==> src/rtl/reg_file_cmd_pkg.sv <==
// Shared constants for the byte-stream register-file command controller:
// command opcodes, default depth and FSM state encoding.
package reg_file_cmd_pkg;

  localparam logic [7:0] CMD_WR = 8'hAA;
  localparam logic [7:0] CMD_RD = 8'hBB;

  localparam int RF_DEPTH_DEF = 8;

  localparam logic [3:0] IDLE    = 4'd0;
  localparam logic [3:0] WR_ADDR = 4'd1;
  localparam logic [3:0] WR_LO   = 4'd2;
  localparam logic [3:0] WR_HI   = 4'd3;
  localparam logic [3:0] WR_EXEC = 4'd4;
  localparam logic [3:0] RD_ADDR = 4'd5;
  localparam logic [3:0] RD_REQ  = 4'd6;
  localparam logic [3:0] RD_CAP  = 4'd7;
  localparam logic [3:0] TX_LO   = 4'd8;
  localparam logic [3:0] TX_HI   = 4'd9;

  // An address byte is usable only if it selects an implemented entry.
  function automatic logic addr_ok(input logic [7:0] addr_byte, input int depth);
    return int'(addr_byte) < depth;
  endfunction

endpackage

==> src/rtl/reg_file_cmd_ctrl_if.sv <==
// Bundle of the receive, register-file and transmit signals around the
// command controller; master is the controller, slave is its environment.
interface reg_file_cmd_ctrl_if #(
  parameter int DATA_WIDTH = 16,
  parameter int ADDR_WIDTH = 4
);
  logic [7:0]            RX_P_DATA;
  logic                  RX_D_VLD;
  logic [ADDR_WIDTH-1:0] Address;
  logic                  WrEn;
  logic [DATA_WIDTH-1:0] WrData;
  logic                  RdEn;
  logic [DATA_WIDTH-1:0] RdData;
  logic [7:0]            TX_P_DATA;
  logic                  TX_D_VLD;
  logic                  TX_BUSY;
  logic                  CMD_ERR;

  modport master (
    input  RX_P_DATA, RX_D_VLD, RdData, TX_BUSY,
    output Address, WrEn, WrData, RdEn, TX_P_DATA, TX_D_VLD, CMD_ERR
  );

  modport slave (
    output RX_P_DATA, RX_D_VLD, RdData, TX_BUSY,
    input  Address, WrEn, WrData, RdEn, TX_P_DATA, TX_D_VLD, CMD_ERR
  );
endinterface

==> src/rtl/reg_file_cmd_ctrl.sv <==
// Parses 0xAA/0xBB command frames from a byte stream into register-file
// writes and reads, returning read data as two bytes to the transmitter.
module reg_file_cmd_ctrl
  import reg_file_cmd_pkg::*;
#(
  parameter int DATA_WIDTH = 16,
  parameter int ADDR_WIDTH = 4,
  parameter int RF_DEPTH   = RF_DEPTH_DEF
) (
  input  logic                CLK,
  input  logic                RST,
  reg_file_cmd_ctrl_if.master bus
);

  logic [3:0]            state_q,   state_d;
  logic [ADDR_WIDTH-1:0] address_q, address_d;
  logic [DATA_WIDTH-1:0] wr_data_q, wr_data_d;
  logic                  wr_en_q,   wr_en_d;
  logic                  rd_en_q,   rd_en_d;
  logic [7:0]            tx_data_q, tx_data_d;
  logic                  tx_vld_q,  tx_vld_d;
  logic                  cmd_err_q, cmd_err_d;
  logic [15:0]           buf_q,     buf_d;

  logic       rx_vld;
  logic [7:0] rx_byte;
  logic       tx_accept;

  assign rx_vld    = bus.RX_D_VLD;
  assign rx_byte   = bus.RX_P_DATA;
  assign tx_accept = tx_vld_q && !bus.TX_BUSY;

  always_comb begin
    // NOTE: every signal assigned here gets a default first, so no path can leave a latch behind.
    state_d   = state_q;
    address_d = address_q;
    wr_data_d = wr_data_q;
    wr_en_d   = 1'b0;
    rd_en_d   = 1'b0;
    tx_data_d = tx_data_q;
    tx_vld_d  = tx_vld_q;
    cmd_err_d = 1'b0;
    buf_d     = buf_q;

    case (state_q)
      IDLE: begin
        if (rx_vld) begin
          if (rx_byte == CMD_WR)      state_d = WR_ADDR;
          else if (rx_byte == CMD_RD) state_d = RD_ADDR;
          else                        cmd_err_d = 1'b1;
        end
      end

      WR_ADDR, RD_ADDR: begin
        if (rx_vld) begin
          if (addr_ok(rx_byte, RF_DEPTH)) begin
            address_d = rx_byte[ADDR_WIDTH-1:0];
            state_d   = (state_q == WR_ADDR) ? WR_LO : RD_REQ;
            // Strobes are registered, so RdEn is raised on entry to RD_REQ.
            rd_en_d   = (state_q == RD_ADDR);
          end else begin
            cmd_err_d = 1'b1;
            state_d   = IDLE;
          end
        end
      end

      WR_LO: begin
        if (rx_vld) begin
          wr_data_d[7:0] = rx_byte;
          state_d        = WR_HI;
        end
      end

      WR_HI: begin
        if (rx_vld) begin
          wr_data_d[15:8] = rx_byte;
          wr_en_d         = 1'b1;
          state_d         = WR_EXEC;
        end
      end

      WR_EXEC: begin
        cmd_err_d = rx_vld;
        state_d   = IDLE;
      end

      RD_REQ: begin
        cmd_err_d = rx_vld;
        state_d   = RD_CAP;
      end

      // RdData is valid now, one cycle after the RdEn strobe.
      RD_CAP: begin
        cmd_err_d = rx_vld;
        buf_d     = bus.RdData[15:0];
        tx_data_d = bus.RdData[7:0];
        tx_vld_d  = 1'b1;
        state_d   = TX_LO;
      end

      TX_LO: begin
        cmd_err_d = rx_vld;
        if (tx_accept) begin
          tx_data_d = buf_q[15:8];
          state_d   = TX_HI;
        end
      end

      TX_HI: begin
        cmd_err_d = rx_vld;
        if (tx_accept) begin
          tx_vld_d = 1'b0;
          state_d  = IDLE;
        end
      end

      default: state_d = IDLE;
    endcase
  end

  // NOTE: registers update with <= so each flop samples values from before the edge.
  always_ff @(posedge CLK or negedge RST) begin
    if (!RST) begin
      state_q   <= IDLE;
      address_q <= '0;
      wr_data_q <= '0;
      wr_en_q   <= 1'b0;
      rd_en_q   <= 1'b0;
      tx_data_q <= '0;
      tx_vld_q  <= 1'b0;
      cmd_err_q <= 1'b0;
      buf_q     <= '0;
    end else begin
      state_q   <= state_d;
      address_q <= address_d;
      wr_data_q <= wr_data_d;
      wr_en_q   <= wr_en_d;
      rd_en_q   <= rd_en_d;
      tx_data_q <= tx_data_d;
      tx_vld_q  <= tx_vld_d;
      cmd_err_q <= cmd_err_d;
      buf_q     <= buf_d;
    end
  end

  assign bus.Address   = address_q;
  assign bus.WrEn      = wr_en_q;
  assign bus.WrData    = wr_data_q;
  assign bus.RdEn      = rd_en_q;
  assign bus.TX_P_DATA = tx_data_q;
  assign bus.TX_D_VLD  = tx_vld_q;
  assign bus.CMD_ERR   = cmd_err_q;

endmodule

==> src/flat_wrapper.sv <==
// flat-port wrapper written by rule: the top's interface ports become plain ports
module reg_file_cmd_ctrl_flat import reg_file_cmd_pkg::*;
#(
  parameter int DATA_WIDTH = 16,
  parameter int ADDR_WIDTH = 4,
  parameter int RF_DEPTH   = RF_DEPTH_DEF
)
  (CLK, RST, bus_RX_P_DATA, bus_RX_D_VLD, bus_RdData, bus_TX_BUSY, bus_Address, bus_WrEn, bus_WrData, bus_RdEn, bus_TX_P_DATA, bus_TX_D_VLD, bus_CMD_ERR);
  reg_file_cmd_ctrl_if #(.DATA_WIDTH(DATA_WIDTH), .ADDR_WIDTH(ADDR_WIDTH)) bus_i ();
  input  logic CLK;
  input  logic RST;
  input wire logic [$bits(bus_i.RX_P_DATA)-1:0] bus_RX_P_DATA;
  input wire logic [$bits(bus_i.RX_D_VLD)-1:0] bus_RX_D_VLD;
  input wire logic [$bits(bus_i.RdData)-1:0] bus_RdData;
  input wire logic [$bits(bus_i.TX_BUSY)-1:0] bus_TX_BUSY;
  output wire logic [$bits(bus_i.Address)-1:0] bus_Address;
  output wire logic [$bits(bus_i.WrEn)-1:0] bus_WrEn;
  output wire logic [$bits(bus_i.WrData)-1:0] bus_WrData;
  output wire logic [$bits(bus_i.RdEn)-1:0] bus_RdEn;
  output wire logic [$bits(bus_i.TX_P_DATA)-1:0] bus_TX_P_DATA;
  output wire logic [$bits(bus_i.TX_D_VLD)-1:0] bus_TX_D_VLD;
  output wire logic [$bits(bus_i.CMD_ERR)-1:0] bus_CMD_ERR;
  assign bus_i.RX_P_DATA = bus_RX_P_DATA;
  assign bus_i.RX_D_VLD = bus_RX_D_VLD;
  assign bus_i.RdData = bus_RdData;
  assign bus_i.TX_BUSY = bus_TX_BUSY;
  assign bus_Address = bus_i.Address;
  assign bus_WrEn = bus_i.WrEn;
  assign bus_WrData = bus_i.WrData;
  assign bus_RdEn = bus_i.RdEn;
  assign bus_TX_P_DATA = bus_i.TX_P_DATA;
  assign bus_TX_D_VLD = bus_i.TX_D_VLD;
  assign bus_CMD_ERR = bus_i.CMD_ERR;
  reg_file_cmd_ctrl #(.DATA_WIDTH(DATA_WIDTH), .ADDR_WIDTH(ADDR_WIDTH), .RF_DEPTH(RF_DEPTH)) u_core (.CLK(CLK), .RST(RST), .bus(bus_i));
endmodule
==> config.mk <==
export PLATFORM = ihp-sg13g2
export DESIGN_NAME = reg_file_cmd_ctrl_flat
export DESIGN_NICKNAME = d
export VERILOG_FILES = /design/src/rtl/reg_file_cmd_pkg.sv /design/src/rtl/reg_file_cmd_ctrl_if.sv /design/src/rtl/reg_file_cmd_ctrl.sv /design/src/flat_wrapper.sv
export SDC_FILE = /design/constraint.sdc
export NUM_CORES = 1
export LEC_CHECK = 0
export BUFFER_PORTS_ARGS = -buffer_cell sg13g2_buf_1
export CAP_MARGIN = 0
export CORE_MARGIN = 22
export CORE_UTILIZATION = 50
export CTS_CLUSTER_DIAMETER = 50
export DETAILED_ROUTE_END_ITERATION = 8
export PLACE_DENSITY_LB_ADDON = 0.05
export RECOVER_POWER = 25
export SYNTH_ARGS = -nofsm -noshare
export SYNTH_HDL_FRONTEND = slang
export SYNTH_SLANG_ARGS = --single-unit
==> constraint.sdc <==
create_clock -name CLK -period 2.7 [get_ports CLK]
set_input_delay 0.405 -clock CLK [delete_from_list [all_inputs] [get_ports CLK]]
set_output_delay 0.405 -clock CLK [all_outputs]
set_load 0.1 [all_outputs]
# Word level (Yosys, flattened, before mapping)
# Index checks and enable logic that the tools add are counted.
[classes]
magnitude_cmp = 1
n_eq_ne = 18
n_mux = 26
reduce_logical = 13
[ops]
columns = ["operator", "n"]
rows = [
  ["two-way mux 4 bit", 9],
  ["case mux 4 bit (8 select lines)", 1],
  ["equality test 4 x 3 -> 1 bit, second input constant", 4],
  ["equality test 8 bit, second input constant", 2],
  ["case mux 8 bit (2 select lines)", 1],
  ["two-way mux 1 bit", 11],
  ["equality test 4 x 2 -> 1 bit, second input constant", 2],
  ["equality test 4 bit, second input constant", 2],
  ["less-than comparator 8 x 4 -> 1 bit, second input constant", 1],
  ["two-way mux 8 bit", 1],
  ["!= test 2 bit, second input constant", 4],
  ["AND reduction 2 bit", 4],
  ["AND reduction 7 bit", 1],
  ["OR reduction 5 bit", 1],
  ["equality test 4 x 1 -> 1 bit, second input constant", 1],
  ["zero test 4 bit", 1],
  ["!= test 2 x 1 -> 1 bit, second input constant", 2],
  ["nonzero test 2 bit", 2],
  ["two-way mux 3 bit", 1],
  ["!= test 3 x 1 -> 1 bit, second input constant", 1],
  ["case mux 1 bit (3 select lines)", 1],
  ["AND reduction 3 bit", 1],
  ["case mux 1 bit (2 select lines)", 1],
  ["OR reduction 2 bit", 1],
  ["other kinds (2)", 2],
]
[word_totals]
ff_bits = 52
inputBits = 28
output_inout_bits = 32
wordCells = 68

# Logic depth before layout (Yosys ltp)
# Gate-level depths: netlist (run 1).
[depth]
depth_word = 5
ltp_mapped = 7
depth_no_buf = 5

# Worst setup path before layout (run 1)
# Ideal clock, no wire load.
[synth_path]
kind = "input to register"
start = "in bus_RX_P_DATA[1]"
end = "reg u_core.state_q[0]"
arrival_ns = 1.189
t_required_ns = 2.578
setup_slack_ns = 1.389
stages = 5
path_buffers = 1
path_cell_list = "nor2b_2 -> nand4_1 -> a221oi_1 -> buf_2 -> mux2_1"
[synth_via]
elab_chain_cells = 4
[synth_rtl]
columns = ["item", "line", "rtl"]
rows = [
  ["from (decl)", "flat_wrapper.sv:12", "input wire logic [$bits(bus_i.RX_P_DATA)-1:0] bus_RX_P_DATA;"],
  ["less-than comparator 8 x 4 -> 1 bit / equality test 8 bit (equally long branches)", "reg_file_cmd_pkg.sv:23, reg_file_cmd_ctrl.sv:48", ""],
  ["two-way mux 4 bit, on equally long branches", "reg_file_cmd_ctrl.sv:56, reg_file_cmd_ctrl.sv:48", ""],
  ["two-way mux 4 bit, on equally long branches", "reg_file_cmd_ctrl.sv:55, reg_file_cmd_ctrl.sv:47", ""],
  ["case mux 4 bit (8 select lines)", "reg_file_cmd_ctrl.sv:45", "case (state_q)"],
  ["to (signal assigned)", "reg_file_cmd_ctrl.sv:135", "state_q <= state_d;"],
  ["to (decl)", "reg_file_cmd_ctrl.sv:15", "logic [3:0] state_q, state_d;"],
]
# Parallel ways exist; a longest one is shown, timed or not. The select of a mux whose other input is x is not followed.
# A chain may end at the register's enable or synchronous reset.

# Final worst setup path (run 1)
[layout_path]
start = "reg u_core.state_q[1]"
end = "reg u_core.tx_data_q[6], in the netlist u_core.bus.TX_P_DATA[6]"
[layout_via]
elab_chain_cells = 3
[layout_rtl]
columns = ["item", "line", "rtl"]
rows = [
  ["equality test 4 bit / equality test 4 x 3 -> 1 bit (equally long branches)", "reg_file_cmd_ctrl.sv:45", ""],
  ["!= test 2 x 1 -> 1 bit (no source line) / nonzero test 2 bit (equally long branches)", "--", ""],
  ["AND reduction 2 bit (no source line)", "--", ""],
  ["to (signal assigned)", "reg_file_cmd_ctrl.sv:140", "tx_data_q <= tx_data_d;"],
  ["to (decl)", "reg_file_cmd_ctrl.sv:20", "logic [7:0] tx_data_q, tx_data_d;"],
]
# Parallel ways exist; a longest one is shown, timed or not.

==> results.txt, run 1 <==
----------------------------------------------------
[Run status]
  Result of the run ... completed

[Power]
  Total power consumption of the routed design ... ~2400 uW
  Pwr/cell area ... between 500 and 600 nW/um^2
  Maximum resistive drop on vdd ... about 3.2 mV
  Leakage power figure ... 0.195 uW

[Floorplanning]
  Site row count ... 22
  Count of pins on the block boundary ... 60
  Placeable Area ... ~7000 sq um
  Die X-Extent ... between 100 and 150 um
  TAP cells ... 0
  Die height ... approximately 130 um
  Die area ... 16500 sq um
  Starting density of the core ... just over 50%

[Timing]
  Fmax ... between 600 and 700 MHz
  Max-fanout violation count ... 0
  Sum of negative setup slack ... 0 ns
  Number of setup violations in the final report ... 0
  Tightest slew margin relative to the limit ... about four fifths
  RSZ-0062 raised after global routing ... no
  Min Hold Slack ... between 0.2 and 0.3 ns
  Minimum clock period ... 1.48 ns
  Clock Skew ... between 0.002 and 0.0025 ns
  Final setup slack of the worst path ... around 1.2 ns
  Number of hold-slack violations in the final timing report ... 0
  Pin slew with the least headroom to its limit ... 0.492 ns
  Final Cycle Share ... around 55%
  Slew Viols, Final ... 0

[Placement]
  Area after detailed placement ... 4000 sq um
  Gpl congestion ... ~0.53
  Count of buffers from port buffering ... ~60
  Half-perimeter wire length after placement ... between 5000 and 6000 um
  Worst slack after detailed placement ... just over 1 ns

[CTS]
  Number of buffers inserted for hold repair after clock tree synthesis ... 0
  Clock transition time at the flip-flop clock pins of the worst setup and hold paths ... ~0.050 ns
  Number of levels in the clock H-tree ... 3
  CTS buffer count ... 9
  Maximum clock insertion buffer count ... 2
  Clock Latency Late Sink ... between 0.2 and 0.25 ns
  Post-CTS setup buffer count ... 0
  TritonCTS clock tree ... done
  Root cell of the clock tree ... sg13g2_buf_4
  Clk sink count ... 44
  Post-CTS resize count ... 0

[Worst setup path]
  Data arrival time at the worst-slack endpoint ... between 1.5 and 2 ns
  CP Data Required Time ... 2.80 ns
  Critical Setup Path Class ... register to register
  CP startpoint kind ... register
  Count of cells along the worst register-to-register path ... 7
  Worst setup EP type ... register
  Highest fanout seen on the critical path ... 8

[Synthesis]
  Synth Area per Inst ... 21.0 sq um
  Area share of the leading cell type in the synthesized netlist ... roughly three fifths
  Dominant cells by area after synthesis ... sg13g2_dfrbpq_1, sg13g2_mux2_1, sg13g2_o21ai_1
  Ys Warns ... 1
  Synthesized instance count ... 170
  Post-synth cell types ... 26
  Post-synthesis sequential element count ... 44
  Share of the yosys chip area belonging to registers ... between 60% and 70%
  Synth Cell Area ... roughly 3600 sq um
  Synthesized netlist net count ... 198
  Cell taking the most area after synthesis ... sg13g2_dfrbpq_1

[Final layout]
  Layout overhead on the synthesized area ... 16.2%
  Number of antenna repair diodes ... 0
  Share of layout cells above drive strength 1 ... under 10%
  Fillers ... 371
  Post-route cell area ... 4150 sq um
  Final layout net count ... approximately 270

[Drt]
  Final ANT Viol Nets ... 0
  Total DRC errors in the routed layout ... 0
  DR WL Metal3 ... approximately 3000 um
  Vias per inst ... around 5.7
  Total routed wire length on the Metal2 layer ... ~3500 um
  Total length of routed Metal4 wires ... ~28 um
  DR vias ... 1413
  Routed len/inst ... 26.6 um
  Count of routing violations after the opening detailed-route iteration ... 47
  Number of optimization iterations in the first detailed-route pass ... 4
  Post-Route WL ... about 6600 um

[Global routing]
  Wire length of the first global-routing pass ... ~10000 um
  Remaining Overflow, GRT ... 0
  Pin count of the biggest net entering global routing ... 9
  Initial antenna violation count ... 0
  Via count of the first global-routing pass ... ~1600
  Overall fraction of global-route tracks in use ... under 10%

[Hold path]
  Depth of the worst hold-timing path ... 1
  Class of the worst hold path ... register to register

[Job]
  Number of max-capacitance violations reported ... 0

----------------------------------------------------
power breakdown:
group | internal [uW] | switching (uW)
clock network | 127 | 143
logic | 203 | 675
registers | 1190 | 77.9
total | 1520 | 896
sequential cells by signal (all words and copies together), names as in the netlist:
name,count
u_core.bus.TX_P_DATA,8
u_core.bus.CMD_ERR,1
u_core.bus.WrData,16
u_core.bus.WrEn,1
u_core.bus.RdEn,1
u_core.buf_q,8
u_core.bus.TX_D_VLD,1
u_core.bus.Address,4
u_core.state_q,4
Yosys cell counts:
| cell type | number |
|---|---|
| sg13g2_a21oi_1 | 4 |
| sg13g2_a221oi_1 | 1 |
| sg13g2_a22oi_1 | 8 |
| sg13g2_and2_1 | 3 |
| sg13g2_and3_1 | 1 |
| sg13g2_buf_1 | 5 |
| sg13g2_buf_2 | 3 |
| sg13g2_buf_8 | 2 |
| sg13g2_dfrbpq_1 | 44 |
| sg13g2_inv_1 | 12 |
| sg13g2_mux2_1 | 29 |
| sg13g2_nand2_1 | 4 |
| sg13g2_nand2_2 | 1 |
| sg13g2_nand2b_1 | 5 |
| sg13g2_nand3_1 | 2 |
| sg13g2_nand3b_1 | 1 |
| sg13g2_nand4_1 | 4 |
| sg13g2_nor2_1 | 10 |
| sg13g2_nor2b_1 | 3 |
| sg13g2_nor2b_2 | 2 |
| sg13g2_nor3_1 | 1 |
| sg13g2_nor4_1 | 1 |
| sg13g2_o21ai_1 | 13 |
| sg13g2_or2_1 | 8 |
| sg13g2_or4_1 | 1 |
| sg13g2_xnor2_1 | 2 |
through the flow:
stage,util [%],instances
4_1_cts,59.5,247
5_1_grt,59.5,247
2_1_floorplan,-,170
3_3_place_gp,57.3,234
6_report,59.5,247
3_5_place_dp,57.3,234
final cells by class:
class,count,area [sq um],share of cell area [%]
flip-flops and latches,44,2160,51.9
multi-input cells,104,1240,29.9
repair buffers,74,537,12.9
clock buffers,9,131,3.15
inverters,12,65.3,1.57
clock inverters,4,21.8,0.524
critical path, cell delays in order (launching register included):
cell             delay [ns]
sg13g2_dfrbpq_1        0.24
sg13g2_buf_1           0.17
sg13g2_nor2_1          0.13
sg13g2_and2_1          0.11
sg13g2_a221oi_1        0.31
sg13g2_nand2_2         0.10
sg13g2_buf_1           0.16
sg13g2_a22oi_1         0.13
kinds of logic after synthesis:
kind of cell,after synthesis,synth area share (%)
simple gates,47,12.1
compound gates,26,7.15
flops,44,60.3
mux,29,14.7
xor+xnor,2,0.812
buf+inv,22,4.92
routing by layer:
metal | part of all wire (%) | vias up | track usage (%)
Metal4 | 0.43 | 0 | 0
Metal5 | 0 | - | 0
Metal2 | 54 | 632 | 15.6
Metal1 | - | 773 | -
Metal3 | 46 | 8 | 9.29
final timing paths:
check	startpoint	slack, ns	end
max	u_core.state_q[1]	1.22	u_core.bus.TX_P_DATA[6]
min	u_core.bus.Address[3]	0.28	u_core.bus.Address[3]
max reg2reg	u_core.state_q[1]	1.22	u_core.bus.TX_P_DATA[6]
min reg2reg	u_core.bus.Address[3]	0.28	u_core.bus.Address[3]
max in group asynchronous	RST	1.55	u_core.bus.WrData[15]
min in group asynchronous	RST	0.47	u_core.bus.TX_P_DATA[2]
cell usage in the layout (no fill, tap or decap):
master	synthesis	layout
sg13g2_a221oi_1	1	1
sg13g2_nor2b_1	3	3
sg13g2_nand4_1	4	4
sg13g2_nand3_1	2	2
sg13g2_nand3b_1	1	1
sg13g2_nand2b_1	5	5
sg13g2_xnor2_1	2	2
sg13g2_or2_1	8	8
sg13g2_nor4_1	1	1
sg13g2_nand2_1	4	4
sg13g2_a21oi_1	4	4
sg13g2_nor2_1	10	10
sg13g2_buf_1	5	74
sg13g2_nor3_1	1	1
sg13g2_dfrbpq_1	44	44
sg13g2_or4_1	1	1
sg13g2_and2_1	3	3
sg13g2_nor2b_2	2	2
sg13g2_nand2_2	1	1
sg13g2_a22oi_1	8	8
sg13g2_o21ai_1	13	13
sg13g2_mux2_1	29	29
sg13g2_and3_1	1	1
sg13g2_inv_1	12	16
sg13g2_buf_4	0	9
Power figures use the tool's default switching activity.
==> inputs of run 2 (changes only) <==
Settings changed: CORE_UTILIZATION 50 to 47.
Clock period 2.7 ns to 1.3 ns, I/O delays scaled along.
==> run 2 against run 1 <==
Effect of this change: sequential power grew 110%; clock power grew 100%; non-clock buffer count grew 16; sequential share of layout area decreased by 1.4 points; first-iteration DRC count shrank 17%; routed wire length is 8.3% higher; flip-flop and latch count is the same; final area is 3.0% higher; clock-buffer cell count did not move; die area rose by 4.2%; hold slack worse by 0.11 ns.
==> results.txt, run 2 (synthesis results as in run 1) <==
----------------------------------------------------
[Run status]
  Result of the run ... completed

[Final layout]
  Share of layout cells above drive strength 1 ... 6.46% (+1.6 points)
  Final core utilization ... 59.2% (-0.24 points)
  Commonest cells after routing, fill and taps aside ... sg13g2_buf_1, sg13g2_dfrbpq_1, sg13g2_mux2_1, sg13g2_inv_1, sg13g2_o21ai_1
  Area taken by flip-flops and latches ... 2160 sq um (+0.17%)
  Post-route insts no fill ... 263 (+6.5%)
  Area occupied by multi-input gates ... 1240 sq um (unchanged)
  Fillers ... 394 (+6.2%)
  Largest register FFs ... 16 (unchanged)
  Number of antenna repair diodes ... 0 (unchanged)
  Post-route cell area ... 4280 sq um (+3.0%)
  Layout overhead on the synthesized area ... 19.7%
  Most common cell after layout, fill and taps aside ... sg13g2_buf_1
  Final layout net count ... 289 (+5.9%)

[Drt]
  Number of optimization iterations in the first detailed-route pass ... 4 (unchanged)
  DR vias ... 1506 (+6.6%)
  Final ANT Viol Nets ... 0 (unchanged)
  Post-Route WL ... 7120 um (+8.3%)
  Count of routing violations after the opening detailed-route iteration ... 39 (-17%)
  Routed len/inst ... 27.1 um (+1.7%)
  Total DRC errors in the routed layout ... 0 (unchanged)
  Vias per inst ... 5.73 (about the same)

[Worst setup path]
  Critical Setup Path Class ... register to register
  Worst setup EP type ... register
  CP startpoint kind ... register
  Highest fanout seen on the critical path ... 6 (-2)
  CP Data Required Time ... 1.39 ns (-1.41 ns)
  Data arrival time at the worst-slack endpoint ... 1.29 ns (-0.29 ns)

[Placement]
  Number of cells in the design after placement ... 250 (+6.8%)
  Count of buffers from port buffering ... 59 (unchanged)
  Half-perimeter wire length after placement ... 5830 um (+8.2%)
  Worst slack after detailed placement ... 0.0215 ns (-1.01 ns)
  Area after detailed placement ... 4140 sq um (+3.4%)
  Gpl congestion ... 0.511 (-3.5%)

[Job]
  Number of max-capacitance violations reported ... 0 (unchanged)

[Global routing]
  Global routing usage on Metal3 ... 9.34% (+0.059 points)
  Remaining Overflow, GRT ... 0 (unchanged)
  Pin count of the biggest net entering global routing ... 9 (unchanged)
  Initial antenna violation count ... 0 (unchanged)
  Metal2 usage in global routing ... 14.2% (-1.4 points)
  Highest-utilization routing layer at the global route stage ... Metal2
  Metal4 Track Usage GR ... 0.268% (+0.27 points)
  Overall fraction of global-route tracks in use ... 5.81% (-0.22 points)
  Via count of the first global-routing pass ... 1745 (+11%)
  Wire length of the first global-routing pass ... 11200 um (+7.4%)

[Timing]
  Pin slew with the least headroom to its limit ... 0.445 ns (-0.0471 ns)
  Final Cycle Share ... 92.8% (+38 points)
  Fmax ... 829 MHz (+23%)
  Tightest slew margin relative to the limit ... 82.3% (+1.9 points)
  Max-fanout violation count ... 0 (unchanged)
  Number of hold-slack violations in the final timing report ... 0 (unchanged)
  Minimum clock period ... 1.21 ns (-0.272 ns)
  Clock Skew ... 0.00205 ns (-0.0000742 ns)
  Number of setup violations in the final report ... 0 (unchanged)
  Final setup slack of the worst path ... 0.0933 ns (-1.13 ns)
  Slew Viols, Final ... 0 (unchanged)
  Sum of negative setup slack ... 0 ns (unchanged)
  RSZ-0062 raised after global routing ... no

[Hold path]
  Class of the worst hold path ... primary input to register

[CTS]
  Maximum clock insertion buffer count ... 2 (unchanged)
  Number of levels in the clock H-tree ... 3 (unchanged)
  TritonCTS clock tree ... done
  CTS buffer count ... 9 (unchanged)
  Clock Latency Late Sink ... 0.22 ns (about the same)
  Clock transition time at the flip-flop clock pins of the worst setup and hold paths ... 0.04 ns (about the same)
  Clk sink count ... 44 (unchanged)
  Post-CTS setup buffer count ... 0 (unchanged)
  Root cell of the clock tree ... sg13g2_buf_4

[Power]
  Pwr/cell area ... 1180 nW/um^2 (+100%)
  Maximum resistive drop on vdd ... 13.2 mV (+320%)
  Leakage power figure ... 0.204 uW (+4.3%)

[Floorplanning]
  Count of pins on the block boundary ... 60 (unchanged)
  TAP cells ... 0 (unchanged)
  Die X-Extent ... 131 um (+2.1%)
  Starting density of the core ... 49.5% (-1.7 points)
  Die area ... 17200 sq um (+4.2%)
  Placeable Area ... 7220 sq um (+3.4%)
  Die height ... 131 um (+2.1%)
  Site row count ... 22 (unchanged)

----------------------------------------------------
## run 2: changes by cell type in the layout (fill, tap and decap cells not counted), sizes merged
cell,previous run,this run
buf,83,99
## run 2: final cells by class
cell class	instances	area share (%)
Clock buffer	9	3.05
Clock inverter	4	0.509
Inverter	12	1.53
Multi-Input combinational cell	104	29.0
Sequential cell	44	50.5
Timing Repair Buffer	90	15.4
## run 2: final timing paths
kind                                             from                      end  slack [ns]  depth (start not counted)
worst min-delay path                    bus_RdData[8]          u_core.buf_q[8]        0.16                          2
min in group asynchronous                         RST          u_core.buf_q[9]        0.29                          1
worst min register to register  u_core.bus.Address[3]    u_core.bus.Address[3]        0.28                          1
worst max register to register      u_core.state_q[2]  u_core.bus.TX_P_DATA[3]        0.09                          7
max in group asynchronous                         RST    u_core.bus.WrData[12]        0.50                          3
worst max-delay path                u_core.state_q[2]  u_core.bus.TX_P_DATA[3]        0.09                          7
## run 2: stage by stage
step | hold WS [ns] | power, uW
after floorplan | 0.285 | 4190
final | 0.162 | 5040
after global routing | 0.146 | 5230
after global placement | 0.265 | 4490
after detailed placement | 0.279 | 4530
after CTS | 0.151 | 5080
## run 2: what timing repair did
action | CTS | global route
resized for setup | 0 | 2
hold buffers | 0 | 0
setup endpoints to repair | 0 | 6
## run 2: report_power, final
part	internal (uW)	switching, uW
Clock	264	287
Sequential	2480	163
Combinational	437	1410
## run 2: critical path: stages, from the launching register on
cell and delay [ns]:
sg13g2_dfrbpq_1 0.25, sg13g2_nor2_1 0.11, sg13g2_and2_1 0.11, sg13g2_a221oi_1 0.18
sg13g2_buf_2 0.14, sg13g2_nand2_2 0.06, sg13g2_buf_1 0.11, sg13g2_a22oi_1 0.11
## run 2: per-layer routing
layer   part of all wire [%]  wire [um]
Metal2                    53       3770
Metal5                     0          0
Metal4                   1.9        135
Metal3                    45       3220
==> inputs of run 3 (changes only) <==
Settings changed: BUFFER_PORTS_ARGS -buffer_cell sg13g2_buf_1 to default, CORE_UTILIZATION 47 to 50, DONT_BUFFER_PORTS from default to 1.
==> run 3 against run 2 <==
Effect of this change: clock-buffer cell count unchanged; final area down 6.8%; sequential power about the same; maximum frequency up 4.3%; critical path type unchanged; clock skew up 0.0036 ns.
==> results.txt, run 3 (synthesis results as in run 1) <==
----------------------------------------------------
[Timing]
  Tightest slew margin relative to the limit ... 81.9% (-0.38 points)
  Minimum clock period ... 1.16 ns (-0.0493 ns)
  Number of setup violations in the final report ... 0 (unchanged)
  Fmax ... 864 MHz (+4.3%)
  RSZ-0062 raised after global routing ... no
  Sum of negative setup slack ... 0 ns (unchanged)
  Slew Viols, Final ... 0 (unchanged)
  Clock Skew ... 0.00565 ns (+0.00361 ns)
  Max-fanout violation count ... 0 (unchanged)
  Number of hold-slack violations in the final timing report ... 0 (unchanged)
  Pin slew with the least headroom to its limit ... 0.455 ns (+0.00954 ns)
  Final Cycle Share ... 89.0% (-3.8 points)

[Global routing]
  Wire length of the first global-routing pass ... 9860 um (-12%)
  Via count of the first global-routing pass ... 1424 (-18%)
  Overall fraction of global-route tracks in use ... 5.76% (-0.048 points)
  Pin count of the biggest net entering global routing ... 45 (+36)
  Initial antenna violation count ... 0 (unchanged)
  Remaining Overflow, GRT ... 0 (unchanged)

[CTS]
  Clock transition time at the flip-flop clock pins of the worst setup and hold paths ... 0.05 ns (about the same)
  CTS buffer count ... 9 (unchanged)
  Clk sink count ... 44 (unchanged)
  Clock Latency Late Sink ... 0.23 ns (about the same)
  TritonCTS clock tree ... done
  Root cell of the clock tree ... sg13g2_buf_4
  Maximum clock insertion buffer count ... 2 (unchanged)
  Number of levels in the clock H-tree ... 3 (unchanged)
  Number of buffers inserted for hold repair after clock tree synthesis ... 0 (unchanged)

[Power]
  Total power consumption of the routed design ... 5050 uW (+0.26%)
  Maximum resistive drop on vdd ... 6.64 mV (-50%)
  Leakage power figure ... 0.205 uW (+0.46%)
  Pwr/cell area ... 1270 nW/um^2 (+7.6%)

[Drt]
  Routed len/inst ... 30.8 um (+14%)
  Total routed wire length on the Metal2 layer ... 3400 um (-9.9%)
  DR WL Metal3 ... 3150 um (-2.0%)
  Count of routing violations after the opening detailed-route iteration ... 91 (+130%)
  Number of optimization iterations in the first detailed-route pass ... 4 (unchanged)
  Total DRC errors in the routed layout ... 0 (unchanged)
  Final ANT Viol Nets ... 0 (unchanged)
  Total length of routed Metal4 wires ... 109 um (-19%)
  Post-Route WL ... 6660 um (-6.5%)
  DR vias ... 1373 (-8.8%)
  Vias per inst ... 6.36 (+11%)

[Final layout]
  Most common cell after layout, fill and taps aside ... sg13g2_dfrbpq_1
  Commonest cells after routing, fill and taps aside ... sg13g2_dfrbpq_1, sg13g2_mux2_1, sg13g2_buf_2, sg13g2_inv_1
  Share of layout cells above drive strength 1 ... 19.4% (+13 points)
  Largest register FFs ... 16 (unchanged)
  Final layout net count ... 242 (-16%)
  Layout overhead on the synthesized area ... 11.6%
  Number of antenna repair diodes ... 0 (unchanged)

[Run status]
  Result of the run ... completed

[Placement]
  Gpl congestion ... 0.530 (+3.8%)
  Half-perimeter wire length after placement ... 5160 um (-12%)
  Count of buffers from port buffering ... 0 (-100%)

[Floorplanning]
  Die area ... 16500 sq um (-4.0%)
  TAP cells ... 0 (unchanged)
  Starting density of the core ... 51.2% (+1.7 points)
  Count of pins on the block boundary ... 60 (unchanged)
  Die X-Extent ... 129 um (-2.0%)
  Site row count ... 22 (unchanged)
  Placeable Area ... 6990 sq um (-3.3%)
  Die height ... 129 um (-2.0%)

[Worst setup path]
  Data arrival time at the worst-slack endpoint ... 1.26 ns (-0.03 ns)
  CP Data Required Time ... 1.40 ns (about the same)
  Critical Setup Path Class ... register to register
  Worst setup EP type ... register
  CP startpoint kind ... register
  Highest fanout seen on the critical path ... 6 (unchanged)

[Hold path]
  Class of the worst hold path ... primary input to async pin

[Job]
  Number of max-capacitance violations reported ... 0 (unchanged)

----------------------------------------------------
[run 3: final cells by class]
type                       count  area, sq um
clock buffer                   9          131
clock inverter                 4         21.8
fill                         391         3000
inverter                      12         65.3
multi-input combinational    104         1240
sequential                    44         2160
timing repair buffer          43          372
[run 3: layer usage]
metal   GRT usage (%)  vias to the layer above  share of wire, %
Metal5              0                        -                 0
Metal4              0                        0               1.6
Metal3           9.18                       17                47
Metal2           14.5                      648                51
Metal1              -                      708                 -
[run 3: worst paths after layout]
kind / depth (start not counted) / to / slack (ns) / from
setup / recovery: 6 / u_core.bus.TX_P_DATA[2] / 0.14 / u_core.state_q[0]
hold / removal: 0 / u_core.buf_q[10] / 0.06 / RST
setup reg to reg: 6 / u_core.bus.TX_P_DATA[2] / 0.14 / u_core.state_q[0]
hold reg to reg: 2 / u_core.bus.TX_P_DATA[3] / 0.30 / u_core.bus.TX_P_DATA[3]
max in group asynchronous: 0 / u_core.bus.CMD_ERR / 1.19 / RST
min in group CLK: 2 / u_core.bus.CMD_ERR / 0.07 / bus_RX_D_VLD
[run 3: report_power, final]
group	switching [uW]	internal (uW)	total [uW]
Sequential	193	2470	2670
Clock	295	263	559
Combinational	1340	479	1820
Total	1830	3220	5050
[run 3: metrics by stage]
step / cells / utilization [%] / hold WS, ns / setup slack [ns] / cell area (sq um)
global route: 216 / 57.1 / 0.0485 / 0.0445 / 3990
finish: 216 / 57.1 / 0.0615 / 0.143 / 3990
floorplan: 170 / - / 0.285 / 0.0235 / 3570
detailed placement: 201 / 54.7 / 0.289 / 0.0459 / 3820
CTS: 214 / 56.9 / 0.0541 / 0.0952 / 3970
global placement: 201 / 54.7 / 0.287 / 0.116 / 3820
[run 3: what timing repair did]
item	in CTS	in global routing
setup buffers	0	2
resized for setup	0	0
endpoints found under the hold margin	0	0
setup endpoints to repair	0	3
[run 3: critical path: stages, from the launching register on]
cell and delay [ns]:
sg13g2_dfrbpq_1 0.24, sg13g2_nor2b_1 0.17, sg13g2_nand3_1 0.14, sg13g2_buf_1 0.15, sg13g2_buf_1 0.15, sg13g2_o21ai_1 0.11, sg13g2_a22oi_1 0.08
